`src/rtl/pwm_ctrl_pkg.sv`:
```
// Shared types and helpers for the PWM power controllers.
package pwm_ctrl_pkg;

    localparam int unsigned POWER_W        = 8;
    localparam int unsigned EXT_W          = POWER_W + 1;
    localparam int unsigned RATE_W         = 4;
    localparam int unsigned CNT_W          = 16;
    localparam int unsigned DEFAULT_PERIOD = 50000;

    typedef enum logic [0:0] {
        IDLE  = 1'b0,
        SWEEP = 1'b1
    } pwm_state_e;

    // Move cur one step toward tgt, landing exactly on tgt instead of overshooting.
    function automatic logic [POWER_W-1:0] sat_step(
        input logic [POWER_W-1:0] cur,
        input logic [POWER_W-1:0] tgt,
        input logic [POWER_W-1:0] step
    );
        logic [EXT_W-1:0]   gap;
        logic [POWER_W-1:0] nxt;
        gap = '0;
        nxt = cur;
        if (cur < tgt) begin
            gap = EXT_W'(tgt) - EXT_W'(cur);
            nxt = (gap <= EXT_W'(step)) ? tgt : cur + step;
        end else if (cur > tgt) begin
            gap = EXT_W'(cur) - EXT_W'(tgt);
            nxt = (gap <= EXT_W'(step)) ? tgt : cur - step;
        end
        return nxt;
    endfunction

endpackage

```
`src/rtl/pwm_period_timer.sv`:
```
// Free-running PWM period counter; period_tick marks the last clock of each period.
module pwm_period_timer
    import pwm_ctrl_pkg::*;
#(
    parameter int unsigned PERIOD = DEFAULT_PERIOD
) (
    input  logic clock,
    input  logic reset,
    output logic period_tick
);

    logic [CNT_W-1:0] count_q;
    logic [CNT_W-1:0] count_d;

    always_comb begin
        count_d = (count_q == CNT_W'(PERIOD - 1)) ? '0 : count_q + CNT_W'(1);
    end

    // Tick is registered so it is high exactly while the counter holds PERIOD-1.
    always_ff @(posedge clock or posedge reset) begin
        if (reset) begin
            count_q     <= '0;
            period_tick <= 1'b0;
        end else begin
            count_q     <= count_d;
            period_tick <= (count_d == CNT_W'(PERIOD - 1));
        end
    end

endmodule

```
`src/rtl/pwm_ramp_scheduler.sv`:
```
// Multi-channel power ramp scheduler: accepts target commands while idle and
// slews every channel once per PWM period with a single time-shared update engine.
module pwm_ramp_scheduler
    import pwm_ctrl_pkg::*;
#(
    parameter int unsigned NUM_CH = 4,
    parameter int unsigned PERIOD = DEFAULT_PERIOD,
    parameter int unsigned STEP   = 1,
    localparam int unsigned CH_W  = $clog2(NUM_CH)
) (
    input  logic                      clock,
    input  logic                      reset,
    input  logic                      cmd_valid,
    output logic                      cmd_ready,
    input  logic [CH_W-1:0]           cmd_ch,
    input  logic [POWER_W-1:0]        cmd_target,
    input  logic [RATE_W-1:0]         cmd_rate,
    input  logic                      cmd_immediate,
    output logic [NUM_CH*POWER_W-1:0] power_out,
    output logic [NUM_CH-1:0]         busy,
    output logic [NUM_CH-1:0]         ramp_done,
    output logic                      period_tick
);

    pwm_state_e         state_q, state_d;
    logic [CH_W-1:0]    idx_q, idx_d;
    logic [POWER_W-1:0] power_q  [NUM_CH];
    logic [POWER_W-1:0] power_d  [NUM_CH];
    logic [POWER_W-1:0] target_q [NUM_CH];
    logic [POWER_W-1:0] target_d [NUM_CH];
    logic [RATE_W-1:0]  rate_q   [NUM_CH];
    logic [RATE_W-1:0]  rate_d   [NUM_CH];
    logic [RATE_W-1:0]  rcnt_q   [NUM_CH];
    logic [RATE_W-1:0]  rcnt_d   [NUM_CH];
    logic [NUM_CH-1:0]  busy_d;
    logic [NUM_CH-1:0]  done_d;
    logic [POWER_W-1:0] stepped;
    logic               accept;

    pwm_period_timer #(
        .PERIOD(PERIOD)
    ) u_timer (
        .clock      (clock),
        .reset      (reset),
        .period_tick(period_tick)
    );

    assign accept = cmd_valid && cmd_ready;

    // Next-state: commands land only in IDLE, so they never race the sweep engine.
    always_comb begin
        state_d  = state_q;
        idx_d    = idx_q;
        power_d  = power_q;
        target_d = target_q;
        rate_d   = rate_q;
        rcnt_d   = rcnt_q;
        done_d   = '0;
        busy_d   = '0;
        stepped  = sat_step(power_q[idx_q], target_q[idx_q], POWER_W'(STEP));

        case (state_q)
            IDLE: begin
                if (accept) begin
                    target_d[cmd_ch] = cmd_target;
                    rate_d[cmd_ch]   = cmd_rate;
                    rcnt_d[cmd_ch]   = '0;
                    if (cmd_immediate) begin
                        power_d[cmd_ch] = cmd_target;
                    end
                end
                if (period_tick) begin
                    state_d = SWEEP;
                    idx_d   = '0;
                end
            end
            SWEEP: begin
                if (power_q[idx_q] != target_q[idx_q]) begin
                    if (rcnt_q[idx_q] != '0) begin
                        rcnt_d[idx_q] = rcnt_q[idx_q] - RATE_W'(1);
                    end else begin
                        rcnt_d[idx_q]  = rate_q[idx_q];
                        power_d[idx_q] = stepped;
                        done_d[idx_q]  = (stepped == target_q[idx_q]);
                    end
                end
                if (idx_q == CH_W'(NUM_CH - 1)) begin
                    state_d = IDLE;
                    idx_d   = '0;
                end else begin
                    idx_d = idx_q + CH_W'(1);
                end
            end
            default: state_d = IDLE;
        endcase

        for (int n = 0; n < NUM_CH; n++) begin
            busy_d[n] = (power_d[n] != target_d[n]);
        end
    end

    always_ff @(posedge clock or posedge reset) begin
        if (reset) begin
            state_q   <= IDLE;
            idx_q     <= '0;
            cmd_ready <= 1'b1;
            busy      <= '0;
            ramp_done <= '0;
            for (int n = 0; n < NUM_CH; n++) begin
                power_q[n]  <= '0;
                target_q[n] <= '0;
                rate_q[n]   <= '0;
                rcnt_q[n]   <= '0;
            end
        end else begin
            state_q   <= state_d;
            idx_q     <= idx_d;
            cmd_ready <= (state_d == IDLE);
            busy      <= busy_d;
            ramp_done <= done_d;
            power_q   <= power_d;
            target_q  <= target_d;
            rate_q    <= rate_d;
            rcnt_q    <= rcnt_d;
        end
    end

    for (genvar g = 0; g < NUM_CH; g++) begin : g_out
        assign power_out[g*POWER_W +: POWER_W] = power_q[g];
    end

endmodule
```
`config.mk`:
```
export PLATFORM = asap7
export DESIGN_NAME = pwm_ramp_scheduler
export DESIGN_NICKNAME = d
export VERILOG_FILES = /design/src/rtl/pwm_ctrl_pkg.sv /design/src/rtl/pwm_period_timer.sv /design/src/rtl/pwm_ramp_scheduler.sv
export SDC_FILE = /design/constraint.sdc
export NUM_CORES = 1
export LEC_CHECK = 0
export BUFFER_PORTS_ARGS = -buffer_cell BUFx2_ASAP7_75t_R
export CORE_MARGIN = 1.2
export CORE_UTILIZATION = 55
export CORNER = TC
export CTS_BUF_LIST = BUFx4_ASAP7_75t_R
export CTS_CLUSTER_DIAMETER = 50
export DETAILED_ROUTE_END_ITERATION = 10
export PLACE_DENSITY = 0.75
export SETUP_SLACK_MARGIN = 2.0
export SYNTH_ARGS = -nofsm -noshare
export SYNTH_HDL_FRONTEND = slang
export SYNTH_SLANG_ARGS = --single-unit
export TNS_END_PERCENT = 100
```
`constraint.sdc`:
```
# times in ps, capacitances in fF
create_clock -name clock -period 1640 [get_ports clock]
set_input_delay 328 -clock clock [delete_from_list [all_inputs] [get_ports clock]]
set_output_delay 328 -clock clock [all_outputs]
set_load 5 [all_outputs]
```
# Word level (Yosys, flattened, before mapping)
# Cells that the tools add are included.
# Widths: inputs -> output; s select.
[totals] register_bits=125 in_bits=18 wordCells=119 out_inout_bits=42
[op_classes] eq_ne=12 n_mux=53 addsub=7 n_reduce_logical=7 bitwise_logic=7 order_cmp=10
[ops] operator="$mux 32" n=6
[ops] operator="$bwmux 32" n=3
[ops] operator="$mux 8" n=10
[ops] operator="$mux 16" n=4
[ops] operator="$pmux 32 s2" n=1
[ops] operator="$bwmux 16" n=3
[ops] operator="$ne 8x8->1" n=5
[ops] operator="$mux 4" n=9
[ops] operator="$bmux 8 s2" n=2
[ops] operator="$demux 8 s2" n=2
[ops] operator="$eq 16x16->1 const B" n=2
[ops] operator="$pmux 16 s2" n=1
[ops] operator="$le 9x1->1 const B" n=2
[ops] operator="$sub 8x8->9" n=2
[ops] operator="$add 16x1->16 const B" n=1
[ops] operator="$and 16x16->16" n=1
[ops] operator="$bmux 4 s2" n=2
[ops] operator="$demux 4 s2" n=2
[ops] operator="$not 16->16" n=1
[ops] operator="$add 8x1->8 const B" n=1
[ops] operator="$eq 8x8->1" n=1
[ops] operator="$gt 8x8->1" n=1
[ops] operator="$lt 8x8->1" n=1
[ops] operator="$sub 8x1->8 const B" n=1
[ops] operator="20 further kinds" n=32

# Depth between registers and ports, before layout
# Gate-level depths: netlist of the first run.
[depth] depth_word=14 mapped_depth=23

# Cells and area by module
# A second synthesis of the first run with hierarchy kept.
[hier_totals] cells_unflattened=1068 hier_area_um2=148.118
[modules_own_cells] module="pwm_ramp_scheduler" area_per_inst_um2=134.092 n_inst=1 cells_each=978
[modules_own_cells] module="pwm_period_timer" area_per_inst_um2=14.026 n_inst=1 cells_each=90

# Least setup slack after synthesis of the first run
# Ideal clock, no wire load.
[synth_timing] path_type="register to register" from="register idx_q[0]" to="register ramp_done[0]" path_stages_with_launch=23 required_ps=1613.8 path_buffers=5 arrival_time_ps=739.5 synth_period_minus_slack_ps=765.6 setup_time_ps=26.2 setup_slack_ps=874.4 path_cell_list="DFFASRHQNx1 BUFx6f BUFx3 NAND2x1 OA211x2 OR2x2 BUFx2 INVx1 FAx1 INVx1 FAx1 OR5x1 AND4x1 OR5x1 OR5x1 BUFx3 BUFx3 AND2x2 OR3x1 AO21x1 AO222x2 OR5x1 NOR2x1"
[synth_via] elab_chain_cells=14 elab_cells_between_ends=34 cone_classes="add/sub (4); order compare (6); eq/ne (2); mux (18); bitwise (2); reduce/logical (2)"
[synth_rtl] element="start: declaration" line_no="pwm_ramp_scheduler.sv:26" text="logic [CH_W-1:0] idx_q, idx_d;"
[synth_rtl] element="start signal: assignment" line_no="pwm_ramp_scheduler.sv:117" text="idx_q <= idx_d;"
[synth_rtl] element="$not 2->3 (not written as such)"
[synth_rtl] element="$bmux 8 s2, on equally long branches" line_no="pwm_ramp_scheduler.sv:60, pwm_ramp_scheduler.sv:78, pwm_ramp_scheduler.sv:84"
[synth_rtl] element="$mux 8, on equally long branches (2 in a row)" line_no="pwm_ramp_scheduler.sv:60, pwm_ramp_scheduler.sv:78, pwm_ramp_scheduler.sv:84"
[synth_rtl] element="$sub 8x8->9" line_no="pwm_ctrl_pkg.sv:29" text="gap = EXT_W'(cur) - EXT_W'(tgt);"
[synth_rtl] element="$le 9x1->1" line_no="pwm_ctrl_pkg.sv:30" text="nxt = (gap <= EXT_W'(step)) ? tgt : cur - step;"
[synth_rtl] element="$mux 8" line_no="pwm_ctrl_pkg.sv:30"
[synth_rtl] element="$mux 8" line_no="pwm_ctrl_pkg.sv:28" text="end else if (cur > tgt) begin"
[synth_rtl] element="$mux 8" line_no="pwm_ctrl_pkg.sv:25" text="if (cur < tgt) begin"
[synth_rtl] element="$eq 8x8->1" line_no="pwm_ramp_scheduler.sv:84" text="done_d[idx_q] = (stepped == target_q[idx_q]);"
[synth_rtl] element="$and 4x4->4 (no line)"
[synth_rtl] element="$mux 4" line_no="pwm_ramp_scheduler.sv:79" text="if (rcnt_q[idx_q] != '0) begin"
[synth_rtl] element="$mux 4 *" line_no="pwm_ramp_scheduler.sv:78" text="if (power_q[idx_q] != target_q[idx_q]) begin"
[synth_rtl] element="$mux 4 *" line_no="pwm_ramp_scheduler.sv:62" text="case (state_q)"
[synth_rtl] element="via done_d[0]" line_no="pwm_ramp_scheduler.sv:36" text="logic [NUM_CH-1:0] done_d;"
[synth_rtl] element="end signal: assignment" line_no="pwm_ramp_scheduler.sv:120" text="ramp_done <= done_d;"
[synth_rtl] element="end: declaration" line_no="pwm_ramp_scheduler.sv:21" text="output logic [NUM_CH-1:0] ramp_done,"
# The timed path passes the listed nets; every way through them passes the cells marked *. The select of a mux whose other input is x is not followed.
# A chain may end at the register's enable or synchronous reset.

# Final worst setup path of the first run
[layout_timing] from="register idx_q[1]" to="register ramp_done[1]"
# Same word-level chain as after synthesis.

==> out/metrics.cfg, run 1 <==
[critical_path]
worstSetupPathType=reg2reg
start_kind=register
worstReg2RegEnd=ramp_done[1]$_DFF_PP0_
worstSetupEndpoint=ramp_done[1]$_DFF_PP0_
r2r_start=idx_q[1]$_DFFE_PP0P_
crit_required_ps=1696
reg2reg_depth=18
crit_start=idx_q[1]$_DFFE_PP0P_
critPathMaxFanout=34
endpoint_kind=register
critPathArrivalTime_ps=977
r2r_slack_ps=719

[routing]
firstDrtPassIters=4
routedWlPerCell_microns=2.68
wl_mm=3.77
ant_nets=0
drtIter0Drc=313
via_per_inst=8.35
num_vias=11800
drcViolationCount=0

[cells_and_area]
final_core_util=0.605
drive_above_1_share=0.338
layout.nets=1293
finalInstanceArea_sq_um=167
fill_cells=1478
stdcell_count=1407
num_antenna_cells=0
syn_to_final_growth_pct=7.28

[pwr]
cellPowerDensity_nw_per_um2=2070
intPower_mw=0.190
combPwrFrac=0.528
clockPowerShare=0.192
netSwitchingFraction=0.449
peakVddDrop_mv=0.929
p_sw_mw=0.155
p_leak_nw=114
pwr-share-seq=0.280
p_total_mw=0.345

[yosys]
yosys.area.top_type=DFFASRHQNx1
synth-main-ff-cell=DFFASRHQNx1
yosysSeqAreaShare=0.305
ys_seq_elements=125
synthTopCellsByArea=DFFASRHQNx1 30%, NAND2x1 6.0%, OA21x2 5.8%
synth_top_area_share=0.305
syn_inst=1152
synth_cell_types=44
async_flop_share=1.00
syn_area_per_cell_sq_um=0.135
yosys_warnings=1
syn_area_sq_um=156
synthTopCellsByCount=125 x DFFASRHQNx1, 106 x NAND2x1, 89 x OA21x2
synth_most_common_cell=DFFASRHQNx1

[global_route]
grt_pass1_wl_mm=5.60
grt_max_degree=71
use_m3=0.254
use_m2=0.287
overflow=0
gr-usage-all-layers=0.122
gr-max-usage-layer=M2
grt_pass1_vias=10000
grt_use_m4=0.0262

[cts]
cts_buffer_depth=2
clkSinkCount=125
ctsHoldBuffers=0
htreeDepth=4
path_clk_slew_ps=27
cts_tree=done
ctsResizeCount=0
root_buffer=BUFx4
post_cts.repair.setup_buffers=0
clock_latency_ps=78
numCtsBuffers=17

[timing]
post-route-period-util=0.562
fin_ws_ps=719
relSlewSlack=0.121
finalSetupViolCount=0
hold_viol_final=0
fin_setup_tns_ps=0
fmax_mhz=1090
tightest_slew_ps=281
slew_viol_final=0
fin_hold_ws_ps=54.9
finClkSkew_ps=6.67
period_needed_ps=921
grt_setup_unrepaired=no

[floorplan]
rows=61
coreArea_sq_um=276
die-area_sq_um=369
die_w_microns=19.2
die_h_microns=19.2
start_util=0.564
ios=60

[place]
detailed_place_hpwl_mm=2.82
dp_cells=1375
port_buffers=59
dp_slack_ps=742
dpl-instance-area_sq_um=162
routabilityCongestion=0.617

[worst_hold_path]
min_path_cells=1
hold_path_class=reg2reg

[job]
cap_viol_max_count=0

[status]
outcome=completed

-- routing by layer --
metal / vias up / routed length [microns]
M7: - / 0
M6: 0 / 0
M5: 0 / 98
M4: 95 / 459
M3: 995 / 1890
M2: 6474 / 1320
M1: 4186 / -
-- registers in the layout (all words and copies together), names as in the netlist --
name / count
busy: 4
cmd_ready: 1
idx_q: 2
power_out: 32
ramp_done: 4
rate_q: 16
rcnt_q: 16
state_q: 1
target_q: 32
u_timer.count_q: 16
u_timer.period_tick: 1
-- critical path, cell delays in order (launching register included) --
cell	delay [ps]
DFFASRHQNx1	59
BUFx3	60
INVx3	66
OA211x2	78
OR2x2	48
INVx1	25
FAx1	24
INVx1	20
FAx1	58
NAND2x1	14
AO221x1	32
OR5x1	46
OR5x1	100
AND2x2	50
OR3x1	47
AO21x1	28
AO222x2	40
OR5x1	58
NOR2x1	16
-- how the worst min path moves through the flow --
stage,start,endpoint
6_report,rcnt_q[15]$_DFFE_PP0P_,rcnt_q[15]$_DFFE_PP0P_
4_1_cts,rcnt_q[15]$_DFFE_PP0P_,rcnt_q[15]$_DFFE_PP0P_
3_5_place_dp,rcnt_q[15]$_DFFE_PP0P_,rcnt_q[15]$_DFFE_PP0P_
2_1_floorplan,rcnt_q[15]$_DFFE_PP0P_,rcnt_q[15]$_DFFE_PP0P_
5_1_grt,rcnt_q[11]$_DFFE_PP0P_,rcnt_q[11]$_DFFE_PP0P_
3_3_place_gp,rcnt_q[15]$_DFFE_PP0P_,rcnt_q[15]$_DFFE_PP0P_
-- cells in the final DEF (no fill, tap or decap), drive strengths merged --
master	count
AO32	5
FA	3
OA31	7
OR5	10
OAI21	17
AO21	64
NOR2	73
OAI22	13
OR3	49
AOI21	14
NAND2	106
XNOR2	32
OR2	30
NOR3	8
AOI211	28
AOI221	1
OR4	30
AND2	64
AO22	7
XOR2	21
INV	97
AND4	15
NAND3	10
OA211	42
CKINVDC	7
AOI22	4
TIEHI	125
AND5	11
AND3	39
BUF	81
AO211	37
OA21	89
AO221	9
AO222	1
AO31	8
DFFASRHQN	125
MAJ	3
-- power groups by stage --
stage	clock [mW]	combinational, mW	sequential (mW)
finish	0.0663	0.182	0.0966
detailed placement	0	0.179	0.0985
floorplan	0	0.158	0.0960
global placement	0	0.179	0.0984
CTS	0.0668	0.180	0.0963
global route	0.0694	0.188	0.0972
-- cell type report --
class	instances	area, sq um	area share
well taps	122	3.56	0.0213
multi-input cells	850	97.0	0.582
flip-flops and latches	125	47.4	0.284
tie cells	125	5.47	0.0328
inverters	89	3.97	0.0238
clock inverters	15	2.99	0.0179
clock buffers	17	1.74	0.0104
repair buffers	64	4.74	0.0284
-- cells by family after synthesis --
kind of cell | share of synthesized area
AO/OA/AOI/OAI | 0.294
XOR/XNOR | 0.0546
adder cells (fa/ha/maj) | 0.00647
buffers and inverters | 0.0712
flip-flops | 0.305
other | 0.000281
AND/OR/NAND/NOR | 0.268
Power figures use the tool's default switching activity.
==> run 2, diff against run 1 <==
--- a/config.mk
+++ b/config.mk
@@ -12,7 +12,7 @@
 export CTS_BUF_LIST = BUFx4_ASAP7_75t_R
 export CTS_CLUSTER_DIAMETER = 50
 export DETAILED_ROUTE_END_ITERATION = 10
-export PLACE_DENSITY = 0.75
+export PLACE_DENSITY = 0.78
 export SETUP_SLACK_MARGIN = 2.0
 export SYNTH_ARGS = -nofsm -noshare
 export SYNTH_HDL_FRONTEND = slang
==> constraint.sdc (replaced) <==
# times in ps, capacitances in fF
create_clock -name clock -period 775 [get_ports clock]
set_input_delay 155 -clock clock [delete_from_list [all_inputs] [get_ports clock]]
set_output_delay 155 -clock clock [all_outputs]
set_load 5 [all_outputs]
==> out/metrics.cfg, run 2 (synthesis gave the netlist of run 1 again) <==
[routing]
drcViolationCount=0  ; unchanged
wl_m4_microns=551  ; was 459 microns
num_vias=12100  ; was 11.8k
drtIter0Drc=421  ; was 313
firstDrtPassIters=6  ; was 4
wl_m2_mm=1.35  ; was 1.32 mm
ant_nets=0  ; unchanged
via_per_inst=8.49  ; was 8.35
wl_mm=3.89  ; was 3.77 mm
route.m3.wl_mm=1.93  ; was 1.89 mm
routedWlPerCell_microns=2.73  ; was 2.68 microns

[floorplan]
die_h_microns=19.2  ; unchanged
ios=60  ; unchanged
start_util=0.564  ; unchanged
die-area_sq_um=369  ; unchanged
rows=61  ; unchanged
die_w_microns=19.2  ; unchanged
coreArea_sq_um=276  ; unchanged

[place]
routabilityCongestion=0.632  ; was 0.617
detailed_place_hpwl_mm=2.92  ; was 2.82 mm
port_buffers=59  ; unchanged
dpl-instance-area_sq_um=164  ; was 162 sq um

[critical_path]
start_kind=register  ; unchanged
crit_required_ps=835  ; was 1696 ps
crit_start=idx_q[0]$_DFFE_PP0P_  ; was idx_q[1]$_DFFE_PP0P_
worstSetupEndpoint=ramp_done[2]$_DFF_PP0_  ; was ramp_done[1]$_DFF_PP0_
critPathArrivalTime_ps=822  ; was 977 ps
reg2reg_depth=19  ; was 18
endpoint_kind=register  ; unchanged
worstSetupPathType=reg2reg  ; unchanged
r2r_start=idx_q[0]$_DFFE_PP0P_  ; was idx_q[1]$_DFFE_PP0P_
critPathMaxFanout=17  ; was 34
worstReg2RegEnd=ramp_done[2]$_DFF_PP0_  ; was ramp_done[1]$_DFF_PP0_
r2r_slack_ps=13  ; was 719 ps

[cells_and_area]
finalInstanceArea_sq_um=168  ; was 167 sq um
layout.nets=1310  ; was 1293
num_antenna_cells=0  ; unchanged
drive_above_1_share=0.347  ; was 0.338
final_core_util=0.608  ; was 0.605
syn_to_final_growth_pct=7.79  ; was 7.28%
layout_common_cells=125 x DFFASRHQNx1, 125 x TIEHIx1, 106 x NAND2x1, 89 x OA21x2, 85 x INVx1  ; was 125 x DFFASRHQNx1, 125 x TIEHIx1, 106 x NAND2x1, 89 x OA21x2, 86 x INVx1

[cts]
path_clk_slew_ps=26  ; was 27 ps
cts_buffer_depth=2  ; unchanged
clkSinkCount=125  ; unchanged
root_buffer=BUFx4  ; unchanged
cts_tree=done  ; unchanged
htreeDepth=4  ; unchanged
numCtsBuffers=17  ; unchanged
clock_latency_ps=80  ; was 78 ps

[timing]
grt_setup_unrepaired=no  ; unchanged
fmax_mhz=1310  ; was 1090 MHz
period_needed_ps=762  ; was 921 ps
finalSetupViolCount=0  ; unchanged
hold_viol_final=0  ; unchanged
tightest_slew_ps=275  ; was 281 ps
slew_viol_final=0  ; unchanged
relSlewSlack=0.141  ; was 0.121
fin_hold_ws_ps=55.4  ; was 54.9 ps
finClkSkew_ps=8.60  ; was 6.67 ps
post-route-period-util=0.983  ; was 0.562
fin_setup_tns_ps=0  ; unchanged

[pwr]
p_leak_nw=118  ; was 114 nW
cellPowerDensity_nw_per_um2=4390  ; was 2070 nW/um^2
peakVddDrop_mv=1.43  ; was 0.929 mV

[global_route]
overflow=0  ; unchanged
grt_max_degree=78  ; was 71
grt_pass1_vias=10100  ; was 10.0k
gr-usage-all-layers=0.126  ; was 0.122
grt_pass1_wl_mm=5.82  ; was 5.60 mm

[status]
outcome=completed  ; unchanged

[job]
cap_viol_max_count=0  ; unchanged

[worst_hold_path]
hold_path_class=reg2reg  ; unchanged

## run 2: timing repair
action / 4_1_cts / 5_1_grt
setup endpoints to repair: 0 / 5
gates resized for setup: 0 / 2
setup buffers: 0 / 2
hold buffers: 0 / 0
hold endpoints to repair: 0 / 0
## run 2: how the worst min path moves through the flow
| stage | cells past startpoint | from | to |
|---|---|---|---|
| 2_1_floorplan | 1 | rcnt_q[15]$_DFFE_PP0P_ | rcnt_q[15]$_DFFE_PP0P_ |
| 3_3_place_gp | 1 | rcnt_q[15]$_DFFE_PP0P_ | rcnt_q[15]$_DFFE_PP0P_ |
| 3_5_place_dp | 1 | rcnt_q[15]$_DFFE_PP0P_ | rcnt_q[15]$_DFFE_PP0P_ |
| 4_1_cts | 1 | rcnt_q[15]$_DFFE_PP0P_ | rcnt_q[15]$_DFFE_PP0P_ |
| 5_1_grt | 1 | rcnt_q[15]$_DFFE_PP0P_ | rcnt_q[15]$_DFFE_PP0P_ |
| 6_report | 1 | rcnt_q[15]$_DFFE_PP0P_ | rcnt_q[15]$_DFFE_PP0P_ |
## run 2: cell type report
cell class,count,area (sq um)
Timing Repair Buffer,81,6.47
Tap cell,122,3.56
Sequential cell,125,47.4
Clock buffer,17,1.74
Clock inverter,14,2.01
Multi-Input combinational cell,850,97.1
Tie cell,125,5.47
Fill cell,1466,108
Inverter,89,3.98
## run 2: through the flow
step	setup WS, ps	power (mW)	cells
5_1_grt	1.66	0.756	1423
3_3_place_gp	22.1	0.593	1389
6_report	13.2	0.737	1423
2_1_floorplan	9.35	0.538	1276
3_5_place_dp	10.1	0.595	1389
4_1_cts	9.28	0.730	1420
## run 2: power by group
part,switching (mW),total [mW],internal (mW)
logic,0.215,0.393,0.178
clock network,0.0882,0.138,0.0498
registers,0.0292,0.206,0.177
total,0.332,0.737,0.405
## run 2: layer usage
| layer | global-route usage | vias up | part of all wire |
|---|---|---|---|
| M1 | - | 4219 | - |
| M2 | 0.306 | 6642 | 0.35 |
| M3 | 0.255 | 1120 | 0.50 |
| M4 | 0.0354 | 100 | 0.14 |
| M5 | 0.0195 | 0 | 0.016 |
| M6 | 0 | 0 | 0 |
| M7 | 0 | - | 0 |
## run 2: critical path, cell delays in order (launching register included)
cell         delay [ps]
DFFASRHQNx1          82
BUFx10               41
AND2x2               24
AO211x2              28
OA211x2              44
INVx1                18
FAx1                 25
INVx1                19
FAx1                 32
OR5x1                53
AND4x1               23
OR5x1                44
OR5x1                50
BUFx3                37
AND2x2               34
OR3x1                42
AO21x1               28
AO222x2              39
OR5x2                61
NOR2x1               16
==> run 3, diff against run 2 <==
--- a/config.mk
+++ b/config.mk
@@ -6,7 +6,7 @@
 export NUM_CORES = 1
 export LEC_CHECK = 0
 export BUFFER_PORTS_ARGS = -buffer_cell BUFx2_ASAP7_75t_R
-export CORE_MARGIN = 1.2
+export CORE_MARGIN = 1
 export CORE_UTILIZATION = 55
 export CORNER = TC
 export CTS_BUF_LIST = BUFx4_ASAP7_75t_R
==> out/metrics.cfg, run 3 (synthesis gave the netlist of run 1 again) <==
[routing]
ant_nets=0  ; unchanged
num_vias=11900  ; was 12.1k
drcViolationCount=0  ; unchanged
routedWlPerCell_microns=2.68  ; was 2.73 microns
drtIter0Drc=368  ; was 421
wl_m2_mm=1.30  ; was 1.35 mm
firstDrtPassIters=4  ; was 6
wl_m4_microns=534  ; was 551 microns
wl_mm=3.83  ; was 3.89 mm
via_per_inst=8.30  ; was 8.49
route.m3.wl_mm=1.89  ; was 1.93 mm

[cts]
cts_buffer_depth=2  ; unchanged
numCtsBuffers=17  ; unchanged
path_clk_slew_ps=24  ; was 26 ps
clkSinkCount=125  ; unchanged
clock_latency_ps=79  ; was 80 ps
htreeDepth=4  ; unchanged
cts_tree=done  ; unchanged
root_buffer=BUFx4  ; unchanged

[place]
port_buffers=59  ; unchanged
routabilityCongestion=0.641  ; was 0.632
dp_slack_ps=20.3  ; was 10.1 ps
detailed_place_hpwl_mm=2.91  ; was 2.92 mm
dp_cells=1397  ; was 1389

[cells_and_area]
num_antenna_cells=0  ; unchanged
stdcell_count=1429  ; was 1423
syn_to_final_growth_pct=7.72  ; was 7.79%
drive_above_1_share=0.350  ; was 0.347
layout.nets=1316  ; was 1310
layout_common_cells=125 x DFFASRHQNx1, 125 x TIEHIx1, 106 x NAND2x1, 89 x OA21x2, 86 x INVx1  ; was 125 x DFFASRHQNx1, 125 x TIEHIx1, 106 x NAND2x1, 89 x OA21x2, 85 x INVx1

[global_route]
grt_pass1_wl_mm=5.75  ; was 5.82 mm
grt_pass1_vias=10400  ; was 10.1k
grt_max_degree=70  ; was 78
gr-usage-all-layers=0.128  ; was 0.126
overflow=0  ; unchanged

[pwr]
p_sw_mw=0.323  ; was 0.332 mW
p_total_mw=0.728  ; was 0.737 mW
cellPowerDensity_nw_per_um2=4350  ; was 4390 nW/um^2
clockPowerShare=0.175  ; was 0.187
peakVddDrop_mv=1.73  ; was 1.43 mV
intPower_mw=0.405  ; about the same
netSwitchingFraction=0.443  ; was 0.451
p_leak_nw=118  ; about the same
pwr-share-seq=0.279  ; was 0.280
combPwrFrac=0.545  ; was 0.533

[timing]
grt_setup_unrepaired=no  ; unchanged
post-route-period-util=0.972  ; was 0.983
fin_setup_tns_ps=0  ; unchanged
fmax_mhz=1330  ; was 1310 MHz
tightest_slew_ps=223  ; was 275 ps
fin_ws_ps=21.5  ; was 13.2 ps
fin_hold_ws_ps=54.6  ; was 55.4 ps
relSlewSlack=0.304  ; was 0.141
hold_viol_final=0  ; unchanged
finClkSkew_ps=7.06  ; was 8.60 ps
slew_viol_final=0  ; unchanged
period_needed_ps=754  ; was 762 ps
finalSetupViolCount=0  ; unchanged

[status]
outcome=completed  ; unchanged

[floorplan]
rows=61  ; unchanged
die-area_sq_um=354  ; was 369 sq um
coreArea_sq_um=276  ; unchanged
start_util=0.564  ; unchanged
die_h_microns=18.8  ; was 19.2 microns
ios=60  ; unchanged
die_w_microns=18.8  ; was 19.2 microns

[critical_path]
path_cells=BUFx3 > BUFx6f > NAND2x1 > OA211x2 > OR2x2 > BUFx3 > FAx1 > INVx1 > OR3x1 > AND4x1 > OR4x1 > AND4x1 > OR5x2 > OR3x1 > AO221x1 > OA21x2 > OR5x1 > OR5x1 > NOR2x1  ; was BUFx10 > AND2x2 > AO211x2 > OA211x2 > INVx1 > FAx1 > INVx1 > FAx1 > OR5x1 > AND4x1 > OR5x1 > OR5x1 > BUFx3 > AND2x2 > OR3x1 > AO21x1 > AO222x2 > OR5x2 > NOR2x1
start_kind=register  ; unchanged
cpPeakStageDelay_ps=72  ; was 82 ps
cp_top_family=simple AND/OR/NAND/NOR gates  ; unchanged
critPathArrivalTime_ps=812  ; was 822 ps
path_buf_inv=4  ; unchanged
crit_required_ps=833  ; was 835 ps
crit_slowest_cell=OR5x2  ; was DFFASRHQNx1
endpoint_kind=register  ; unchanged
critPathMaxFanout=16  ; was 17
worstSetupPathType=reg2reg  ; unchanged

[worst_hold_path]
hold_path_class=reg2reg  ; unchanged

[job]
cap_viol_max_count=0  ; unchanged

-- run 3: what timing repair did --
item	CTS	global route
endpoints found under the setup margin	0	5
setup buffers	0	1
gates resized for setup	0	2
hold buffers	0	0
-- run 3: cell type report --
class | count | area, sq um
Clock inverter | 14 | 1.40
Fill cell | 1473 | 108
Tap cell | 122 | 3.56
Tie cell | 125 | 5.47
Inverter | 89 | 3.97
Multi-Input combinational cell | 850 | 97.1
Timing Repair Buffer | 87 | 6.98
Sequential cell | 125 | 47.4
Clock buffer | 17 | 1.74
-- run 3: power groups by stage --
| stage | Clock [mW] | Sequential [mW] | Combinational [mW] |
|---|---|---|---|
| floorplan | 0 | 0.203 | 0.335 |
| global placement | 0 | 0.207 | 0.388 |
| detailed placement | 0 | 0.207 | 0.390 |
| CTS | 0.128 | 0.203 | 0.391 |
| global route | 0.136 | 0.204 | 0.409 |
| finish | 0.128 | 0.203 | 0.397 |
-- run 3: worst register-to-register path: stages (launching register included) --
cell and delay (ps):
DFFASRHQNx1 69, BUFx3 33, BUFx6f 29, NAND2x1 12
OA211x2 40, OR2x2 27, BUFx3 32, FAx1 39
INVx1 26, OR3x1 32, AND4x1 21, OR4x1 39
AND4x1 18, OR5x2 73, OR3x1 52, AO221x1 41
OA21x2 26, OR5x1 46, OR5x1 64, NOR2x1 19
-- run 3: final timing paths --
check | slack, ps | start | to | cells past startpoint
max | 21 | idx_q[0]$_DFFE_PP0P_ | ramp_done[0]$_DFF_PP0_ | 19
min | 55 | rcnt_q[15]$_DFFE_PP0P_ | rcnt_q[15]$_DFFE_PP0P_ | 1
max reg2reg | 21 | idx_q[0]$_DFFE_PP0P_ | ramp_done[0]$_DFF_PP0_ | 19
min reg2reg | 55 | rcnt_q[15]$_DFFE_PP0P_ | rcnt_q[15]$_DFFE_PP0P_ | 1
max in group asynchronous | 495 | reset | power_out[27]$_DFF_PP0_ | 3
min in group asynchronous | 116 | reset | rcnt_q[15]$_DFFE_PP0P_ | 2
-- run 3: through the flow --
step	instance area (sq um)	utilization
final	168	0.608
after global routing	168	0.608
after CTS	167	0.607
after detailed placement	164	0.596
after global placement	164	0.596
after floorplan	161	-
-- run 3: per-layer routing --
layer	share of wire	up-vias	GRT usage
M3	0.49	1059	0.261
M4	0.14	90	0.0326
M2	0.34	6476	0.304
M1	-	4231	-
M6	0.00026	0	0
M5	0.028	4	0.0301
M7	0	-	0
